--- src/rtl/button_bank.sv ---
// Bank of independent push-button conditioners: synchroniser, debouncer,
// press/release edge pulses, toggle flip-flop and long-press (hold) detector.
module button_bank #(
  parameter int unsigned N_CH        = 4,
  parameter int unsigned SYNC_STAGES = 2,
  parameter int unsigned DB_CYCLES   = 500000,
  parameter int unsigned HOLD_CYCLES = 50000000,
  parameter bit          INVERT      = 1'b0
) (
  input  logic            CLOCK_50,
  input  logic            RESET,
  input  logic [N_CH-1:0] in,
  input  logic [N_CH-1:0] toggle_clr,
  output logic [N_CH-1:0] level,
  output logic [N_CH-1:0] press,
  // 'release' is a reserved word, hence the suffix.
  output logic [N_CH-1:0] release_pulse,
  output logic [N_CH-1:0] toggle,
  output logic [N_CH-1:0] hold
);

  localparam int unsigned DB_W   = $clog2(DB_CYCLES + 1);
  localparam int unsigned HOLD_W = $clog2(HOLD_CYCLES + 1);

  localparam logic [DB_W-1:0]   DB_LAST   = DB_W'(DB_CYCLES - 1);
  localparam logic [HOLD_W-1:0] HOLD_LAST = HOLD_W'(HOLD_CYCLES - 1);
  localparam logic [HOLD_W-1:0] HOLD_MAX  = HOLD_W'(HOLD_CYCLES);

  // Sync flops reset to the idle raw level so reset release looks like "not pressed".
  localparam logic [SYNC_STAGES-1:0] SYNC_IDLE = {SYNC_STAGES{INVERT}};

  logic [SYNC_STAGES-1:0] sync_q     [N_CH];
  logic [SYNC_STAGES-1:0] sync_d     [N_CH];
  logic [DB_W-1:0]        db_cnt_q   [N_CH];
  logic [DB_W-1:0]        db_cnt_d   [N_CH];
  logic [HOLD_W-1:0]      hold_cnt_q [N_CH];
  logic [HOLD_W-1:0]      hold_cnt_d [N_CH];

  logic [N_CH-1:0] s;
  logic [N_CH-1:0] level_q,   level_d;
  logic [N_CH-1:0] press_q,   press_d;
  logic [N_CH-1:0] release_q, release_d;
  logic [N_CH-1:0] toggle_q,  toggle_d;
  logic [N_CH-1:0] hold_q,    hold_d;

  always_comb begin
    // NOTE: every combinational output gets a default before any branch, so no latch is inferred.
    s         = '0;
    level_d   = level_q;
    press_d   = '0;
    release_d = '0;
    toggle_d  = toggle_q;
    hold_d    = '0;
    for (int i = 0; i < N_CH; i++) begin
      sync_d[i]     = {sync_q[i][SYNC_STAGES-2:0], in[i]};
      db_cnt_d[i]   = '0;
      hold_cnt_d[i] = '0;

      s[i] = sync_q[i][SYNC_STAGES-1] ^ INVERT;

      // Any sample equal to the current level restarts the stability count.
      if (s[i] != level_q[i]) begin
        if (db_cnt_q[i] == DB_LAST) begin
          level_d[i] = s[i];
        end else begin
          db_cnt_d[i] = db_cnt_q[i] + 1'b1;
        end
      end

      // Pulses are registered alongside level so they coincide with its new value.
      press_d[i]   =  level_d[i] & ~level_q[i];
      release_d[i] = ~level_d[i] &  level_q[i];

      if (toggle_clr[i]) begin
        toggle_d[i] = 1'b0;
      end else if (press_d[i]) begin
        toggle_d[i] = ~toggle_q[i];
      end

      if (level_q[i]) begin
        hold_d[i]     = (hold_cnt_q[i] == HOLD_LAST);
        hold_cnt_d[i] = (hold_cnt_q[i] == HOLD_MAX) ? HOLD_MAX : hold_cnt_q[i] + 1'b1;
      end
    end
  end

  // NOTE: state uses non-blocking assignments so every flop samples pre-edge values.
  always_ff @(posedge CLOCK_50 or posedge RESET) begin
    if (RESET) begin
      // NOTE: counter arrays are real per-channel state, so each element is reset explicitly.
      for (int i = 0; i < N_CH; i++) begin
        sync_q[i]     <= SYNC_IDLE;
        db_cnt_q[i]   <= '0;
        hold_cnt_q[i] <= '0;
      end
      level_q   <= '0;
      press_q   <= '0;
      release_q <= '0;
      toggle_q  <= '0;
      hold_q    <= '0;
    end else begin
      for (int i = 0; i < N_CH; i++) begin
        sync_q[i]     <= sync_d[i];
        db_cnt_q[i]   <= db_cnt_d[i];
        hold_cnt_q[i] <= hold_cnt_d[i];
      end
      level_q   <= level_d;
      press_q   <= press_d;
      release_q <= release_d;
      toggle_q  <= toggle_d;
      hold_q    <= hold_d;
    end
  end

  assign level         = level_q;
  assign press         = press_q;
  assign release_pulse = release_q;
  assign toggle        = toggle_q;
  assign hold          = hold_q;

endmodule
--- config.mk ---
export PLATFORM = asap7
export DESIGN_NAME = button_bank
export DESIGN_NICKNAME = d
export VERILOG_FILES = /design/src/rtl/button_bank.sv
export SDC_FILE = /design/constraint.sdc
export NUM_CORES = 1
export LEC_CHECK = 0
export ABC_AREA = 1
export BUFFER_PORTS_ARGS = -buffer_cell BUFx2_ASAP7_75t_R
export CAP_MARGIN = 30
export CORE_ASPECT_RATIO = 2
export CORE_MARGIN = 1
export CORE_UTILIZATION = 30
export CORNER = TC
export CTS_CLUSTER_SIZE = 14
export DETAILED_ROUTE_END_ITERATION = 10
export GPL_ROUTABILITY_DRIVEN = 1
export MAX_ROUTING_LAYER = M5
export SLEW_MARGIN = 10
export SYNTH_ARGS = -nofsm -noshare
export SYNTH_HDL_FRONTEND = slang
export SYNTH_SLANG_ARGS = --single-unit
--- constraint.sdc ---
# times in ps, capacitances in fF
create_clock -name CLOCK_50 -period 1090 [get_ports CLOCK_50]
set_input_delay 327 -clock CLOCK_50 [delete_from_list [all_inputs] [get_ports CLOCK_50]]
set_output_delay 327 -clock CLOCK_50 [all_outputs]
set_load 0.5 [all_outputs]
* After elaboration in Yosys (flattened, before gate mapping)
Cells that the tools add are included.
** Storage, ports and cells
- Bits in registers :: 208
- Input bits :: 10
- Output and inout bits :: 20
- Logic and storage cells :: 104
** Operators by class
- Add/sub/neg operators :: 8
- Equality and inequality tests :: 16
- Muxes and demuxes :: 36
- Bitwise logic cells :: 20
- Reductions and logical operators :: 4
** Operator list (number)
- $eq 26x26->1 const B :: 8
- $mux 26 :: 8
- $mux 19 :: 8
- $add 26x1->26 const B :: 4
- $add 19x1->19 const B :: 4
- $eq 19x19->1 const B :: 4
- $mux 1 :: 20
- $not 1->1 :: 12
- $and 1x1->1 :: 8
- $reduce_bool 2->1 :: 4
- $ne 1x1->1 :: 4

* Longest topological paths before layout
Gate-level depths: netlist of the first run.
- Word-level depth :: 6
- Depth in mapped cells :: 8
- Mapped depth without buffers :: 8

* Worst setup path after synthesis of the first run
No wires, ideal clock.
- Path type :: register to output
- Start point :: register level_q[0], in the netlist level[0]
- End point :: output port level[0]
- Data arrival time :: 153.6 ps
- Required time :: 763.0 ps
- Path slack :: 609.4 ps
- Cell stages (with the launch flop) :: 4
- Path buffers :: 2
- Path through :: DFFASRHQNx1 > BUFx2 > INVx1 > BUFx2
** RTL lines
- from (decl) :: RTL line 40 : logic [N_CH-1:0] level_q, level_d;
- from (signal assigned) :: RTL line 107 : level_q <= level_d;
- to (decl) :: RTL line 14 : output logic [N_CH-1:0] level,
No word-level cell between the ends.

* Final worst setup path of the first run
- Start point :: register level_q[3], in the netlist level[3]
- End point :: output port level[3]
No word-level cell between the ends.

==> results of run 1 <==
-- final cells by class --
cell class	instances	share of cell area (%)
Multi-Input combinational cell	922	44.9
Inverter	207	4.53
Clock buffer	20	2.84
Tie cell	208	4.43
Tap cell	256	3.63
Timing Repair Buffer	32	1.30
Sequential cell	208	38.4
-- logic make-up after synthesis --
family,Yosys count,share of synthesized area [%]
other,1,0.0240
DFF,208,43.3
AOI/OAI and AO/OA,198,11.6
xor gates and xnor gates,11,0.969
buffers and inverters,226,5.93
and+or+nand+nor,713,38.1
-- registers in the layout, indices dropped and copies added (netlist names) --
name,count
sync_d,4
level,4
release_pulse,4
toggle,4
s,4
hold,4
press,4
db_cnt_q,76
hold_cnt_q,104
-- worst register-to-register path: cells and delay by family (launching register included) --
family / cells / stage delay [ps]
AO/OA/AOI/OAI: 1 / 42
flip-flops: 1 / 103
buffers and inverters: 3 / 110
AND/OR/NAND/NOR: 4 / 96
-- cell usage in the layout, fill, tap and decap left out, types with 17 or more instances in the layout --
cell type / n
NAND2x1_ASAP7_75t_R: 153
DFFASRHQNx1_ASAP7_75t_R: 208
NOR2x2_ASAP7_75t_R: 18
BUFx16f_ASAP7_75t_R: 17
AND3x1_ASAP7_75t_R: 114
INVx1_ASAP7_75t_R: 195
AO21x1_ASAP7_75t_R: 57
AND2x2_ASAP7_75t_R: 66
BUFx2_ASAP7_75t_R: 29
AND4x1_ASAP7_75t_R: 24
OR3x1_ASAP7_75t_R: 17
NOR2x1_ASAP7_75t_R: 226
AOI21x1_ASAP7_75t_R: 61
OA21x2_ASAP7_75t_R: 32
NAND3x1_ASAP7_75t_R: 32
NOR3x1_ASAP7_75t_R: 19
OAI21x1_ASAP7_75t_R: 44
TIEHIx1_ASAP7_75t_R: 208
-- per-layer routing --
layer	part of all wire (%)	track usage (%)
M3	63	16.1
M6	0	-
M7	0	-
M4	2.8	0.670
M2	32	10.3
M5	2.3	1.44
-- worst min path at each step --
stage,cells past startpoint,to,start
final,1,s[0]$_DFF_PP0_,sync_d[7]$_DFF_PP0_
after global routing,1,s[3]$_DFF_PP0_,sync_d[1]$_DFF_PP0_
after CTS,1,s[3]$_DFF_PP0_,sync_d[1]$_DFF_PP0_
after detailed placement,1,s[2]$_DFF_PP0_,sync_d[3]$_DFF_PP0_
after global placement,1,s[2]$_DFF_PP0_,sync_d[3]$_DFF_PP0_
after floorplan,1,s[0]$_DFF_PP0_,sync_d[7]$_DFF_PP0_
-- metrics by stage --
stage          instance area (um^2)  power (mW)  cells  hold slack (ps)  utilization, %
2_1_floorplan                   191       0.146   1564             46.6               -
3_3_place_gp                    199       0.148   1832             47.0            33.2
3_5_place_dp                    199       0.148   1832             47.4            33.2
4_1_cts                         205       0.347   1852             45.2            34.2
5_1_grt                         206       0.354   1853             45.5            34.2
6_report                        206       0.341   1853             44.9            34.2
-- power by group --
| part | leakage [nW] | switching [mW] | internal (mW) |
|---|---|---|---|
| registers | 29.6 | 0.00152 | 0.127 |
| clock network | 9.14 | 0.0828 | 0.112 |
| logic | 92.7 | 0.0140 | 0.00335 |
==> tab_implementation.tex, run 1 <==
\begin{tabular}{lr}
\hline
Metric & Value \\
\hline
\multicolumn{2}{l}{\textbf{Outcome}} \\
\quad Outcome & completed \\
\multicolumn{2}{l}{\textbf{STA}} \\
\quad Unrepaired setup endpoints after global routing & no \\
\quad Clock period minus final worst setup slack & 696 ps \\
\quad Worst Slack Setup Final & 394 ps \\
\quad Final worst-path cycle share & roughly 64\% \\
\quad Setup skew after layout & roughly 8 ps \\
\quad Endpoints failing hold & 0 \\
\quad Actual slew at the worst max-slew pin & roughly 210 ps \\
\quad Setup TNS & 0 ps \\
\quad Final Max Slew Viols & 0 \\
\quad Maximum operating frequency & 1440 MHz \\
\quad Finish-stage setup viols & 0 \\
\quad Headroom to the max-slew limit & about a third \\
\multicolumn{2}{l}{\textbf{Clock tree}} \\
\quad Clock network latency to the later pin of the worst-skew pair & about 87 ps \\
\quad Post-CTS setup-driven buffer insertion count & 0 \\
\quad Gates resized, CTS repair & 0 \\
\quad Number of CTS-inserted buffers & 18 \\
\quad Maximum clock insertion buffer count & 3 \\
\quad Master cell of the clock root buffer & BUFx8\_ASAP7\_75t\_R \\
\quad Deepest level of the CTS H-tree & 1 \\
\quad Count of hold-fix buffers inserted at cts & 0 \\
\quad Number of sinks handled by clock tree synthesis & between 200 and 250 \\
\quad CTS tree & done \\
\quad Clock transition at path regs & 13 ps \\
\multicolumn{2}{l}{\textbf{Yosys}} \\
\quad Count of yosys warnings during synthesis & 1 \\
\quad Share of the yosys chip area belonging to registers & a little over two fifths \\
\quad Post-Synthesis Mean Instance Area & around 0.13 um\^{}2 \\
\quad Share of synthesized flip-flops with an asynchronous set or reset & between 90\% and 100\% \\
\quad Number of instances in the synthesized netlist & about 1,400 \\
\quad Post-synth cell types & 33 \\
\quad Most frequently used cell type in the post-synthesis netlist & NOR2x1\_ASAP7\_75t\_R \\
\quad Dominant register cell in the synthesized netlist & DFFASRHQNx1\_ASAP7\_75t\_R \\
\quad Post-synthesis cell area & 182 um\^{}2 \\
\quad Number of synthesized register bits & around 210 \\
\quad Area share of the largest cell type after synthesis & between 40 and 50\% \\
\quad Top post-synthesis cells by area & DFFASRHQNx1\_ASAP7\_75t\_R (43\%), NOR2x1\_ASAP7\_75t\_R (11\%), NAND2x1\_ASAP7\_75t\_R (7.4\%) \\
\quad Ranking of synthesized cells by instance count & NOR2x1\_ASAP7\_75t\_R (226), DFFASRHQNx1\_ASAP7\_75t\_R (208), INVx1\_ASAP7\_75t\_R (196) \\
\quad Cell type with the highest aggregate area in the netlist & DFFASRHQNx1\_ASAP7\_75t\_R \\
\multicolumn{2}{l}{\textbf{Drt}} \\
\quad Count of antenna-violating nets left after detailed routing & 0 \\
\quad Vias & 11,600 \\
\quad Iter 0 DRT Violations & roughly 220 \\
\quad DR pass1 iterations & 4 \\
\quad Number of vias per cell after detailed routing & approximately 6.3 \\
\quad Total wire length after detailed routing & roughly 3.5 mm \\
\quad M3 routed WL & 2.23 mm \\
\quad DR WL M4 & $\sim$99 um \\
\quad M2 Wirelength & 1.13 mm \\
\quad Remaining design rule violation count & 0 \\
\quad Mean routed wirelength per cell & approximately 1.9 um \\
\multicolumn{2}{l}{\textbf{Floorplan}} \\
\quad Number of placement rows & $\sim$130 \\
\quad Total Die Area & $\sim$720 um\^{}2 \\
\quad I/O pin count & 30 \\
\quad Floorplan core area & between 600 and 700 um\^{}2 \\
\quad Die extent in y & 36.8 um \\
\quad Overall die width & 19.4 um \\
\quad Initial Util & $\sim$30\% \\
\multicolumn{2}{l}{\textbf{Critical path}} \\
\quad Cell family with most CP delay & buffers and inverters \\
\quad Crit Path Category & reg -> out \\
\quad Number of logic stages on the critical path including buffering & 2 \\
\quad Origin of the worst setup path & level[3]\$\_DFF\_PP0\_ \\
\quad Arrival time at the worst endpoint & between 300 and 400 ps \\
\quad CP endpoint & level[3] \\
\quad Worst reg2reg setup slack & $\sim$720 ps \\
\quad Crit path capture type & output port \\
\quad Worst path bufs/invs & 2 \\
\quad Peak per-stage delay on the critical path & between 100 and 150 ps \\
\quad Startpoint of the most critical register-to-register path & level[1]\$\_DFF\_PP0\_ \\
\quad Peak fanout along the critical path & 18 \\
\quad Standard cell with the maximum stage delay on the critical path & DFFASRHQNx1\_ASAP7\_75t\_R \\
\quad Critical register-to-register path endpoint & db\_cnt\_q[55]\$\_DFF\_PP0\_ \\
\quad R2r worst-path depth & 8 \\
\quad Worst path cell trace & INVx1 > BUFx2 \\
\quad Critical path data required time & $\sim$760 ps \\
\quad Crit path launch type & flip-flop \\
\multicolumn{2}{l}{\textbf{Placed design}} \\
\quad Pre-CTS setup slack & a little under 500 ps \\
\quad GP Congestion & 0.638 \\
\quad PortBufs & 29 \\
\quad Detailed-placement wirelength estimate & about 2.7 mm \\
\multicolumn{2}{l}{\textbf{Global routing}} \\
\quad Via count of the first global-routing pass & between 10,000 and 15,000 \\
\quad Pin count of the biggest net entering global routing & 88 \\
\quad Sum of overflow across all layers after global routing & 0 \\
\quad First-pass GRT wire length & 5.70 mm \\
\quad GRT Total Usage & between 7 and 8\% \\
\multicolumn{2}{l}{\textbf{Hold path}} \\
\quad Worst hold path type & reg -> reg \\
\multicolumn{2}{l}{\textbf{Pwr}} \\
\quad Pwr per Cell Area & roughly 1700 nW/um\^{}2 \\
\quad VDD IR max & 0.835 mV \\
\quad Cell leakage power & around 130 nW \\
\multicolumn{2}{l}{\textbf{Final layout}} \\
\quad \# nets final & approximately 1,600 \\
\quad Proportion of layout cells with a drive suffix above 1 & between 10 and 15\% \\
\quad Multi-input combinational cell area & 92.3 um\^{}2 \\
\quad Layout overhead on the synthesized area & 12.9\% \\
\quad FILL cells & 2,916 \\
\quad Ant diodes & 0 \\
\quad Combined flip-flop and latch cell area & approximately 79 um\^{}2 \\
\multicolumn{2}{l}{\textbf{Run}} \\
\quad Number of max-cap violations & 0 \\
\hline
\end{tabular}
Note: power is estimated with default switching activity, not from simulation.
==> run 2: changes to the inputs <==
==> constraint.sdc (replaced) <==
# times in ps, capacitances in fF
create_clock -name CLOCK_50 -period 700 [get_ports CLOCK_50]
set_input_delay 210 -clock CLOCK_50 [delete_from_list [all_inputs] [get_ports CLOCK_50]]
set_output_delay 210 -clock CLOCK_50 [all_outputs]
set_load 0.5 [all_outputs]
==> tab_implementation.tex, run 2 (same netlist as run 1, synthesis figures left out) <==
\begin{tabular}{lr}
\hline
Metric & Value \\
\hline
\multicolumn{2}{l}{\textbf{Final layout}} \\
\quad Largest registers in the final layout & hold\_cnt\_q x104, db\_cnt\_q x76 \\
\quad Proportion of layout cells with a drive suffix above 1 & 13.9\% (unchanged) \\
\quad \# nets final & 1,607 (unchanged) \\
\quad Largest register FFs & 104 (unchanged) \\
\quad Register with the highest flop count & hold\_cnt\_q \\
\quad Most common library cell in the layout ignoring fill and taps & NOR2x1\_ASAP7\_75t\_R \\
\quad FILL cells & 2,870 (-1.6\%) \\
\quad Layout overhead on the synthesized area & 12.9\% (about the same) \\
\quad Post-layout utilization of the core & 34.2\% (about the same) \\
\quad Leading cell types in the layout, fill and taps excluded & NOR2x1\_ASAP7\_75t\_R (226), DFFASRHQNx1\_ASAP7\_75t\_R (208), TIEHIx1\_ASAP7\_75t\_R (208) \\
\quad Ant diodes & 0 (unchanged) \\
\multicolumn{2}{l}{\textbf{Pwr}} \\
\quad Power share of the combinational group & 5.0\% (about the same) \\
\quad Cell Int Power & 0.378 mW (+56\%) \\
\quad Pwr per Cell Area & 2580 nW/um\^{}2 (+55\%) \\
\quad VDD IR max & 1.44 mV (+72\%) \\
\quad Cell leakage power & 131 nW (-0.12\%) \\
\quad Switching fraction of total power & 28.6\% (-0.20 points) \\
\quad Share of power burned in the clock network & 57.1\% (about the same) \\
\quad Net Switching & 0.151 mW (+54\%) \\
\quad Sequential cell fraction of total power & 37.9\% (+0.2 points) \\
\quad Tot Pwr & 0.530 mW (+55\%) \\
\multicolumn{2}{l}{\textbf{Global routing}} \\
\quad Via count of the first global-routing pass & 11,500 (-0.64\%) \\
\quad GRT Total Usage & 7.62\% (-0.25 points) \\
\quad Sum of overflow across all layers after global routing & 0 (unchanged) \\
\quad Pin count of the biggest net entering global routing & 121 (+38\%) \\
\quad First-pass GRT wire length & 5.57 mm (-2.3\%) \\
\multicolumn{2}{l}{\textbf{Drt}} \\
\quad M3 routed WL & 2.13 mm (-4.7\%) \\
\quad Max layer used & M5 \\
\quad Iter 0 DRT Violations & 250 (+12\%) \\
\quad M2 Wirelength & 1.09 mm (-2.9\%) \\
\quad Vias & 11,500 (-0.89\%) \\
\quad DR pass1 iterations & 3 (-1) \\
\quad Number of vias per cell after detailed routing & 6.22 (-0.89\%) \\
\quad Count of antenna-violating nets left after detailed routing & 0 (unchanged) \\
\quad Total wire length after detailed routing & 3.42 mm (-3.3\%) \\
\quad Mean routed wirelength per cell & 1.85 um (-3.3\%) \\
\quad Remaining design rule violation count & 0 (unchanged) \\
\quad DR WL M4 & 128 um (+29\%) \\
\multicolumn{2}{l}{\textbf{Run}} \\
\quad Number of max-cap violations & 0 (unchanged) \\
\multicolumn{2}{l}{\textbf{Critical path}} \\
\quad Standard cell with the maximum stage delay on the critical path & DFFASRHQNx1\_ASAP7\_75t\_R \\
\quad Cell family with most CP delay & buffers and inverters \\
\quad Worst path bufs/invs & 2 (unchanged) \\
\quad Startpoint of the most critical register-to-register path & level[1]\$\_DFF\_PP0\_ \\
\quad R2r worst-path depth & 8 (unchanged) \\
\quad Crit path capture type & output port \\
\quad Peak per-stage delay on the critical path & 132 ps (+4 ps) \\
\quad Crit Path Category & reg -> out \\
\quad Critical path data required time & 490 ps (-273 ps) \\
\quad Peak fanout along the critical path & 18 (unchanged) \\
\quad Critical register-to-register path endpoint & db\_cnt\_q[55]\$\_DFF\_PP0\_ \\
\quad Arrival time at the worst endpoint & 372 ps (+3 ps) \\
\quad Worst path cell trace & INVx1 > BUFx2 \\
\quad Crit path launch type & flip-flop \\
\quad Origin of the worst setup path & level[3]\$\_DFF\_PP0\_ \\
\quad Worst reg2reg setup slack & 322 ps (-399 ps) \\
\multicolumn{2}{l}{\textbf{Clock tree}} \\
\quad Number of sinks handled by clock tree synthesis & 208 (unchanged) \\
\quad Maximum clock insertion buffer count & 3 (unchanged) \\
\quad Number of CTS-inserted buffers & 18 (unchanged) \\
\quad CTS tree & done \\
\quad Master cell of the clock root buffer & BUFx8\_ASAP7\_75t\_R \\
\quad Gates resized, CTS repair & 0 (unchanged) \\
\quad Count of hold-fix buffers inserted at cts & 0 (unchanged) \\
\quad Clock network latency to the later pin of the worst-skew pair & 87 ps (about the same) \\
\quad Deepest level of the CTS H-tree & 1 (unchanged) \\
\quad Post-CTS setup-driven buffer insertion count & 0 (unchanged) \\
\quad Clock transition at path regs & 12 ps (about the same) \\
\multicolumn{2}{l}{\textbf{Placed design}} \\
\quad GP Congestion & 0.623 (-2.3\%) \\
\quad PortBufs & 29 (unchanged) \\
\quad Detailed-placement wirelength estimate & 2.61 mm (-3.1\%) \\
\multicolumn{2}{l}{\textbf{Floorplan}} \\
\quad Die extent in y & 36.8 um (unchanged) \\
\quad I/O pin count & 30 (unchanged) \\
\quad Floorplan core area & 601 um\^{}2 (unchanged) \\
\quad Number of placement rows & 128 (unchanged) \\
\quad Overall die width & 19.4 um (unchanged) \\
\quad Total Die Area & 715 um\^{}2 (unchanged) \\
\quad Initial Util & 30.3\% (unchanged) \\
\multicolumn{2}{l}{\textbf{STA}} \\
\quad Actual slew at the worst max-slew pin & 240 ps (+29.1 ps) \\
\quad Headroom to the max-slew limit & 24.9\% (-9.1 points) \\
\quad Endpoints failing hold & 0 (unchanged) \\
\quad Setup TNS & 0 ps (unchanged) \\
\quad Unrepaired setup endpoints after global routing & no \\
\quad Final Max Slew Viols & 0 (unchanged) \\
\quad Hold WS & 43.4 ps (-1.48 ps) \\
\quad Setup skew after layout & 8.44 ps (+0.670 ps) \\
\quad Final worst-path cycle share & around 83\% \\
\quad Clock period minus final worst setup slack & 582 ps \\
\quad Maximum operating frequency & $\sim$1700 MHz \\
\quad Finish-stage setup viols & 0 (unchanged) \\
\multicolumn{2}{l}{\textbf{Hold path}} \\
\quad Worst hold path endpoint & s[0]\$\_DFF\_PP0\_ \\
\quad Worst hold path type & reg -> reg \\
\quad Worst hold path cell count & 1 (unchanged) \\
\quad Startpoint of the tightest hold check path & sync\_d[7]\$\_DFF\_PP0\_ \\
\multicolumn{2}{l}{\textbf{Outcome}} \\
\quad Outcome & completed \\
\hline
\end{tabular}
-- run 2: changes by cell type in the layout (fill, tap and decap cells not counted) --
cell | previous run | this run
BUFx16f_ASAP7_75t_R | 17 | 16
BUFx6f_ASAP7_75t_R | 1 | 2
INVx4_ASAP7_75t_R | 1 | 0
INVx6_ASAP7_75t_R | 0 | 1
-- run 2: worst max path at each step --
stage / depth (start not counted) / end / slack (ps)
5_1_grt: 2 / level[3] / 96
4_1_cts: 2 / level[3] / 107
3_5_place_dp: 2 / level[3] / 208
6_report: 2 / level[3] / 118
2_1_floorplan: 1 / db_cnt_q[0]$_DFF_PP0_ / 213
3_3_place_gp: 2 / level[3] / 210
-- run 2: final cells by class --
type	instances	area [um^2]	area share, %
clock buffers	20	5.83	2.84
multi-input cells	922	92.3	45.0
repair buffers	32	2.49	1.21
well taps	256	7.46	3.63
flip-flops and latches	208	78.8	38.4
tie cells	208	9.10	4.43
inverters	207	9.35	4.55
-- run 2: power groups by stage --
stage                     logic, mW  clock network [mW]  registers (mW)
after floorplan              0.0223                   0           0.204
after global placement       0.0264                   0           0.205
after detailed placement     0.0265                   0           0.205
after CTS                    0.0266               0.310           0.200
after global routing         0.0288               0.320           0.200
final                        0.0266               0.302           0.200
-- run 2: metrics by stage --
step / setup WS [ps] / cell area, um^2 / std cells
after floorplan: 213 / 191 / 1564
after global placement: 210 / 200 / 1833
after detailed placement: 208 / 200 / 1833
after CTS: 107 / 205 / 1853
after global routing: 96.4 / 205 / 1853
final: 118 / 205 / 1853
-- run 2: worst reg2reg max path: cells and delay by family (launching register included) --
family,cells,stage delay [ps]
buffers and inverters,3,108
AND/OR/NAND/NOR,4,106
flip-flops,1,104
AO/OA/AOI/OAI,1,41
-- run 2: routing by layer --
| metal | GRT usage (%) | vias to the layer above |
|---|---|---|
| M1 | - | 4578 |
| M2 | 10.2 | 6618 |
| M3 | 15.4 | 286 |
| M4 | 0.784 | 45 |
| M5 | 1.33 | 0 |
| M6 | - | 0 |
| M7 | - | - |
==> run 3: changes to the inputs <==
==> constraint.sdc (replaced) <==
# times in ps, capacitances in fF
create_clock -name CLOCK_50 -period 510 [get_ports CLOCK_50]
set_input_delay 153 -clock CLOCK_50 [delete_from_list [all_inputs] [get_ports CLOCK_50]]
set_output_delay 153 -clock CLOCK_50 [all_outputs]
set_load 0.5 [all_outputs]
==> tab_implementation.tex, run 3 (same netlist as run 1, synthesis figures left out) <==
\begin{tabular}{lr}
\hline
Metric & Value \\
\hline
\multicolumn{2}{l}{\textbf{Clock tree}} \\
\quad Post-CTS setup-driven buffer insertion count & 0 (unchanged) \\
\quad Number of sinks handled by clock tree synthesis & 208 (unchanged) \\
\quad Count of hold-fix buffers inserted at cts & 0 (unchanged) \\
\quad Number of CTS-inserted buffers & 18 (unchanged) \\
\quad Clock network latency to the later pin of the worst-skew pair & 86 ps (about the same) \\
\quad CTS tree & done \\
\quad Maximum clock insertion buffer count & 3 (unchanged) \\
\quad Clock transition at path regs & 13 ps (about the same) \\
\quad Master cell of the clock root buffer & BUFx8\_ASAP7\_75t\_R \\
\quad Gates resized, CTS repair & 0 (unchanged) \\
\quad Deepest level of the CTS H-tree & 1 (unchanged) \\
\multicolumn{2}{l}{\textbf{Final layout}} \\
\quad Layout overhead on the synthesized area & 13.2\% \\
\quad Register with the highest flop count & hold\_cnt\_q \\
\quad Leading cell types in the layout, fill and taps excluded & NOR2x1\_ASAP7\_75t\_R (226), DFFASRHQNx1\_ASAP7\_75t\_R (208), TIEHIx1\_ASAP7\_75t\_R (208) \\
\quad Largest registers in the final layout & hold\_cnt\_q x104, db\_cnt\_q x76 \\
\quad \# nets final & 1,613 (+0.37\%) \\
\quad Proportion of layout cells with a drive suffix above 1 & 14.2\% (+0.32 points) \\
\quad Largest register FFs & 104 (unchanged) \\
\quad Most common library cell in the layout ignoring fill and taps & NOR2x1\_ASAP7\_75t\_R \\
\quad Ant diodes & 0 (unchanged) \\
\multicolumn{2}{l}{\textbf{Floorplan}} \\
\quad Die extent in y & 36.8 um (unchanged) \\
\quad Number of placement rows & 128 (unchanged) \\
\quad Total Die Area & 715 um\^{}2 (unchanged) \\
\quad Floorplan core area & 601 um\^{}2 (unchanged) \\
\quad I/O pin count & 30 (unchanged) \\
\quad Overall die width & 19.4 um (unchanged) \\
\quad Initial Util & 30.3\% (unchanged) \\
\multicolumn{2}{l}{\textbf{Critical path}} \\
\quad Crit Path Category & reg -> out \\
\quad Crit path capture type & output port \\
\quad R2r worst-path depth & 8 (unchanged) \\
\quad Arrival time at the worst endpoint & 276 ps (-96 ps) \\
\quad Worst path cell trace & INVx2 > BUFx2 \\
\quad Standard cell with the maximum stage delay on the critical path & DFFASRHQNx1\_ASAP7\_75t\_R \\
\quad Startpoint of the most critical register-to-register path & level[1]\$\_DFF\_PP0\_ \\
\quad Critical path data required time & 357 ps (-133 ps) \\
\quad Worst reg2reg setup slack & 171 ps (-152 ps) \\
\quad Critical register-to-register path endpoint & db\_cnt\_q[55]\$\_DFF\_PP0\_ \\
\quad Peak per-stage delay on the critical path & 102 ps (-30 ps) \\
\quad Peak fanout along the critical path & 12 (-6) \\
\quad Crit path launch type & flip-flop \\
\multicolumn{2}{l}{\textbf{Pwr}} \\
\quad Share of power burned in the clock network & 57.3\% (+0.2 points) \\
\quad VDD IR max & 2.32 mV (+62\%) \\
\quad Switching fraction of total power & 29.0\% (+0.37 points) \\
\quad Tot Pwr & 0.731 mW (+38\%) \\
\quad Cell leakage power & 132 nW (+0.86\%) \\
\quad Power share of the combinational group & 5.1\% (about the same) \\
\quad Sequential cell fraction of total power & 37.6\% (-0.3 points) \\
\quad Pwr per Cell Area & 3550 nW/um\^{}2 (+38\%) \\
\quad Net Switching & 0.212 mW (+40\%) \\
\quad Cell Int Power & 0.519 mW (+37\%) \\
\multicolumn{2}{l}{\textbf{Global routing}} \\
\quad Via count of the first global-routing pass & 11,500 (-0.20\%) \\
\quad GRT Total Usage & 7.85\% (+0.23 points) \\
\quad Pin count of the biggest net entering global routing & 101 (-17\%) \\
\quad First-pass GRT wire length & 5.69 mm (+2.3\%) \\
\quad Sum of overflow across all layers after global routing & 0 (unchanged) \\
\multicolumn{2}{l}{\textbf{STA}} \\
\quad Setup skew after layout & 7.53 ps (-0.910 ps) \\
\quad Finish-stage setup viols & 0 (unchanged) \\
\quad Headroom to the max-slew limit & 32.3\% (+7.3 points) \\
\quad Endpoints failing hold & 0 (unchanged) \\
\quad Clock period minus final worst setup slack & approximately 430 ps \\
\quad Actual slew at the worst max-slew pin & 217 ps (-23.5 ps) \\
\quad Maximum operating frequency & $\sim$2300 MHz \\
\quad Setup TNS & 0 ps (unchanged) \\
\quad Final Max Slew Viols & 0 (unchanged) \\
\quad Unrepaired setup endpoints after global routing & no \\
\quad Final worst-path cycle share & between 80\% and 90\% \\
\multicolumn{2}{l}{\textbf{Hold path}} \\
\quad Worst hold path type & reg -> reg \\
\quad Worst hold path endpoint & s[1]\$\_DFF\_PP0\_ \\
\quad Worst hold path cell count & 1 (unchanged) \\
\quad Startpoint of the tightest hold check path & sync\_d[5]\$\_DFF\_PP0\_ \\
\multicolumn{2}{l}{\textbf{Placed design}} \\
\quad PortBufs & 29 (unchanged) \\
\quad Detailed-placement wirelength estimate & 2.72 mm (+4.5\%) \\
\quad GP Congestion & 0.590 (-5.3\%) \\
\multicolumn{2}{l}{\textbf{Outcome}} \\
\quad Outcome & completed \\
\multicolumn{2}{l}{\textbf{Drt}} \\
\quad Iter 0 DRT Violations & 144 (-42\%) \\
\quad Count of antenna-violating nets left after detailed routing & 0 (unchanged) \\
\quad Vias & 11,600 (+0.62\%) \\
\quad DR pass1 iterations & 4 (+1) \\
\quad Remaining design rule violation count & 0 (unchanged) \\
\quad Number of vias per cell after detailed routing & 6.24 (+0.29\%) \\
\quad DR WL M4 & 114 um (-11\%) \\
\quad M2 Wirelength & 1.12 mm (+2.5\%) \\
\quad Total wire length after detailed routing & 3.53 mm (+3.1\%) \\
\quad Mean routed wirelength per cell & 1.90 um (+2.7\%) \\
\quad M3 routed WL & 2.22 mm (+4.3\%) \\
\multicolumn{2}{l}{\textbf{Run}} \\
\quad Number of max-cap violations & 0 (unchanged) \\
\hline
\end{tabular}
-- run 3: worst max path at each step --
stage                            end          startpoint  cells after the start
2_1_floorplan  db_cnt_q[0]$_DFF_PP0_               RESET                      1
3_3_place_gp                level[1]  level[1]$_DFF_PP0_                      2
3_5_place_dp                level[1]  level[1]$_DFF_PP0_                      2
4_1_cts                     level[1]  level[1]$_DFF_PP0_                      2
5_1_grt                     level[1]  level[1]$_DFF_PP0_                      2
6_report                    level[1]  level[1]$_DFF_PP0_                      2
-- run 3: routing by layer --
layer / share of wire, % / track usage (%) / vias up
M6: 0 / - / 0
M1: - / - / 4590
M4: 3.2 / 0.654 / 45
M3: 63 / 15.9 / 266
M7: 0 / - / -
M2: 32 / 10.5 / 6697
M5: 2.0 / 1.37 / 0
-- run 3: final cells by class --
type	instances	area, um^2
flip-flops and latches	208	78.8
multi-input cells	922	92.3
fillers	2866	395
tie cells	208	9.10
inverters	207	9.35
repair buffers	38	3.08
well taps	256	7.46
clock buffers	20	5.83
-- run 3: power groups by stage --
| stage | logic [mW] | registers (mW) | clock network, mW |
|---|---|---|---|
| 2_1_floorplan | 0.0305 | 0.281 | 0 |
| 3_3_place_gp | 0.0366 | 0.281 | 0 |
| 3_5_place_dp | 0.0369 | 0.281 | 0 |
| 4_1_cts | 0.0369 | 0.275 | 0.428 |
| 5_1_grt | 0.0402 | 0.275 | 0.441 |
| 6_report | 0.0370 | 0.275 | 0.419 |
-- run 3: through the flow --
stage / hold slack (ps) / util, % / std cells / setup slack, ps / cell area [um^2]
5_1_grt: 49.4 / 34.3 / 1859 / 68.7 / 206
6_report: 47.5 / 34.3 / 1859 / 80.8 / 206
2_1_floorplan: 46.6 / - / 1564 / 80.0 / 191
3_3_place_gp: 47.9 / 33.3 / 1839 / 169 / 200
4_1_cts: 48.2 / 34.3 / 1859 / 74.8 / 206
3_5_place_dp: 48.5 / 33.3 / 1839 / 169 / 200
-- run 3: critical path: cells and delay by family, from the launching register on --
family	cells	cell delay (ps)
buf+inv	2	87
flops	1	102
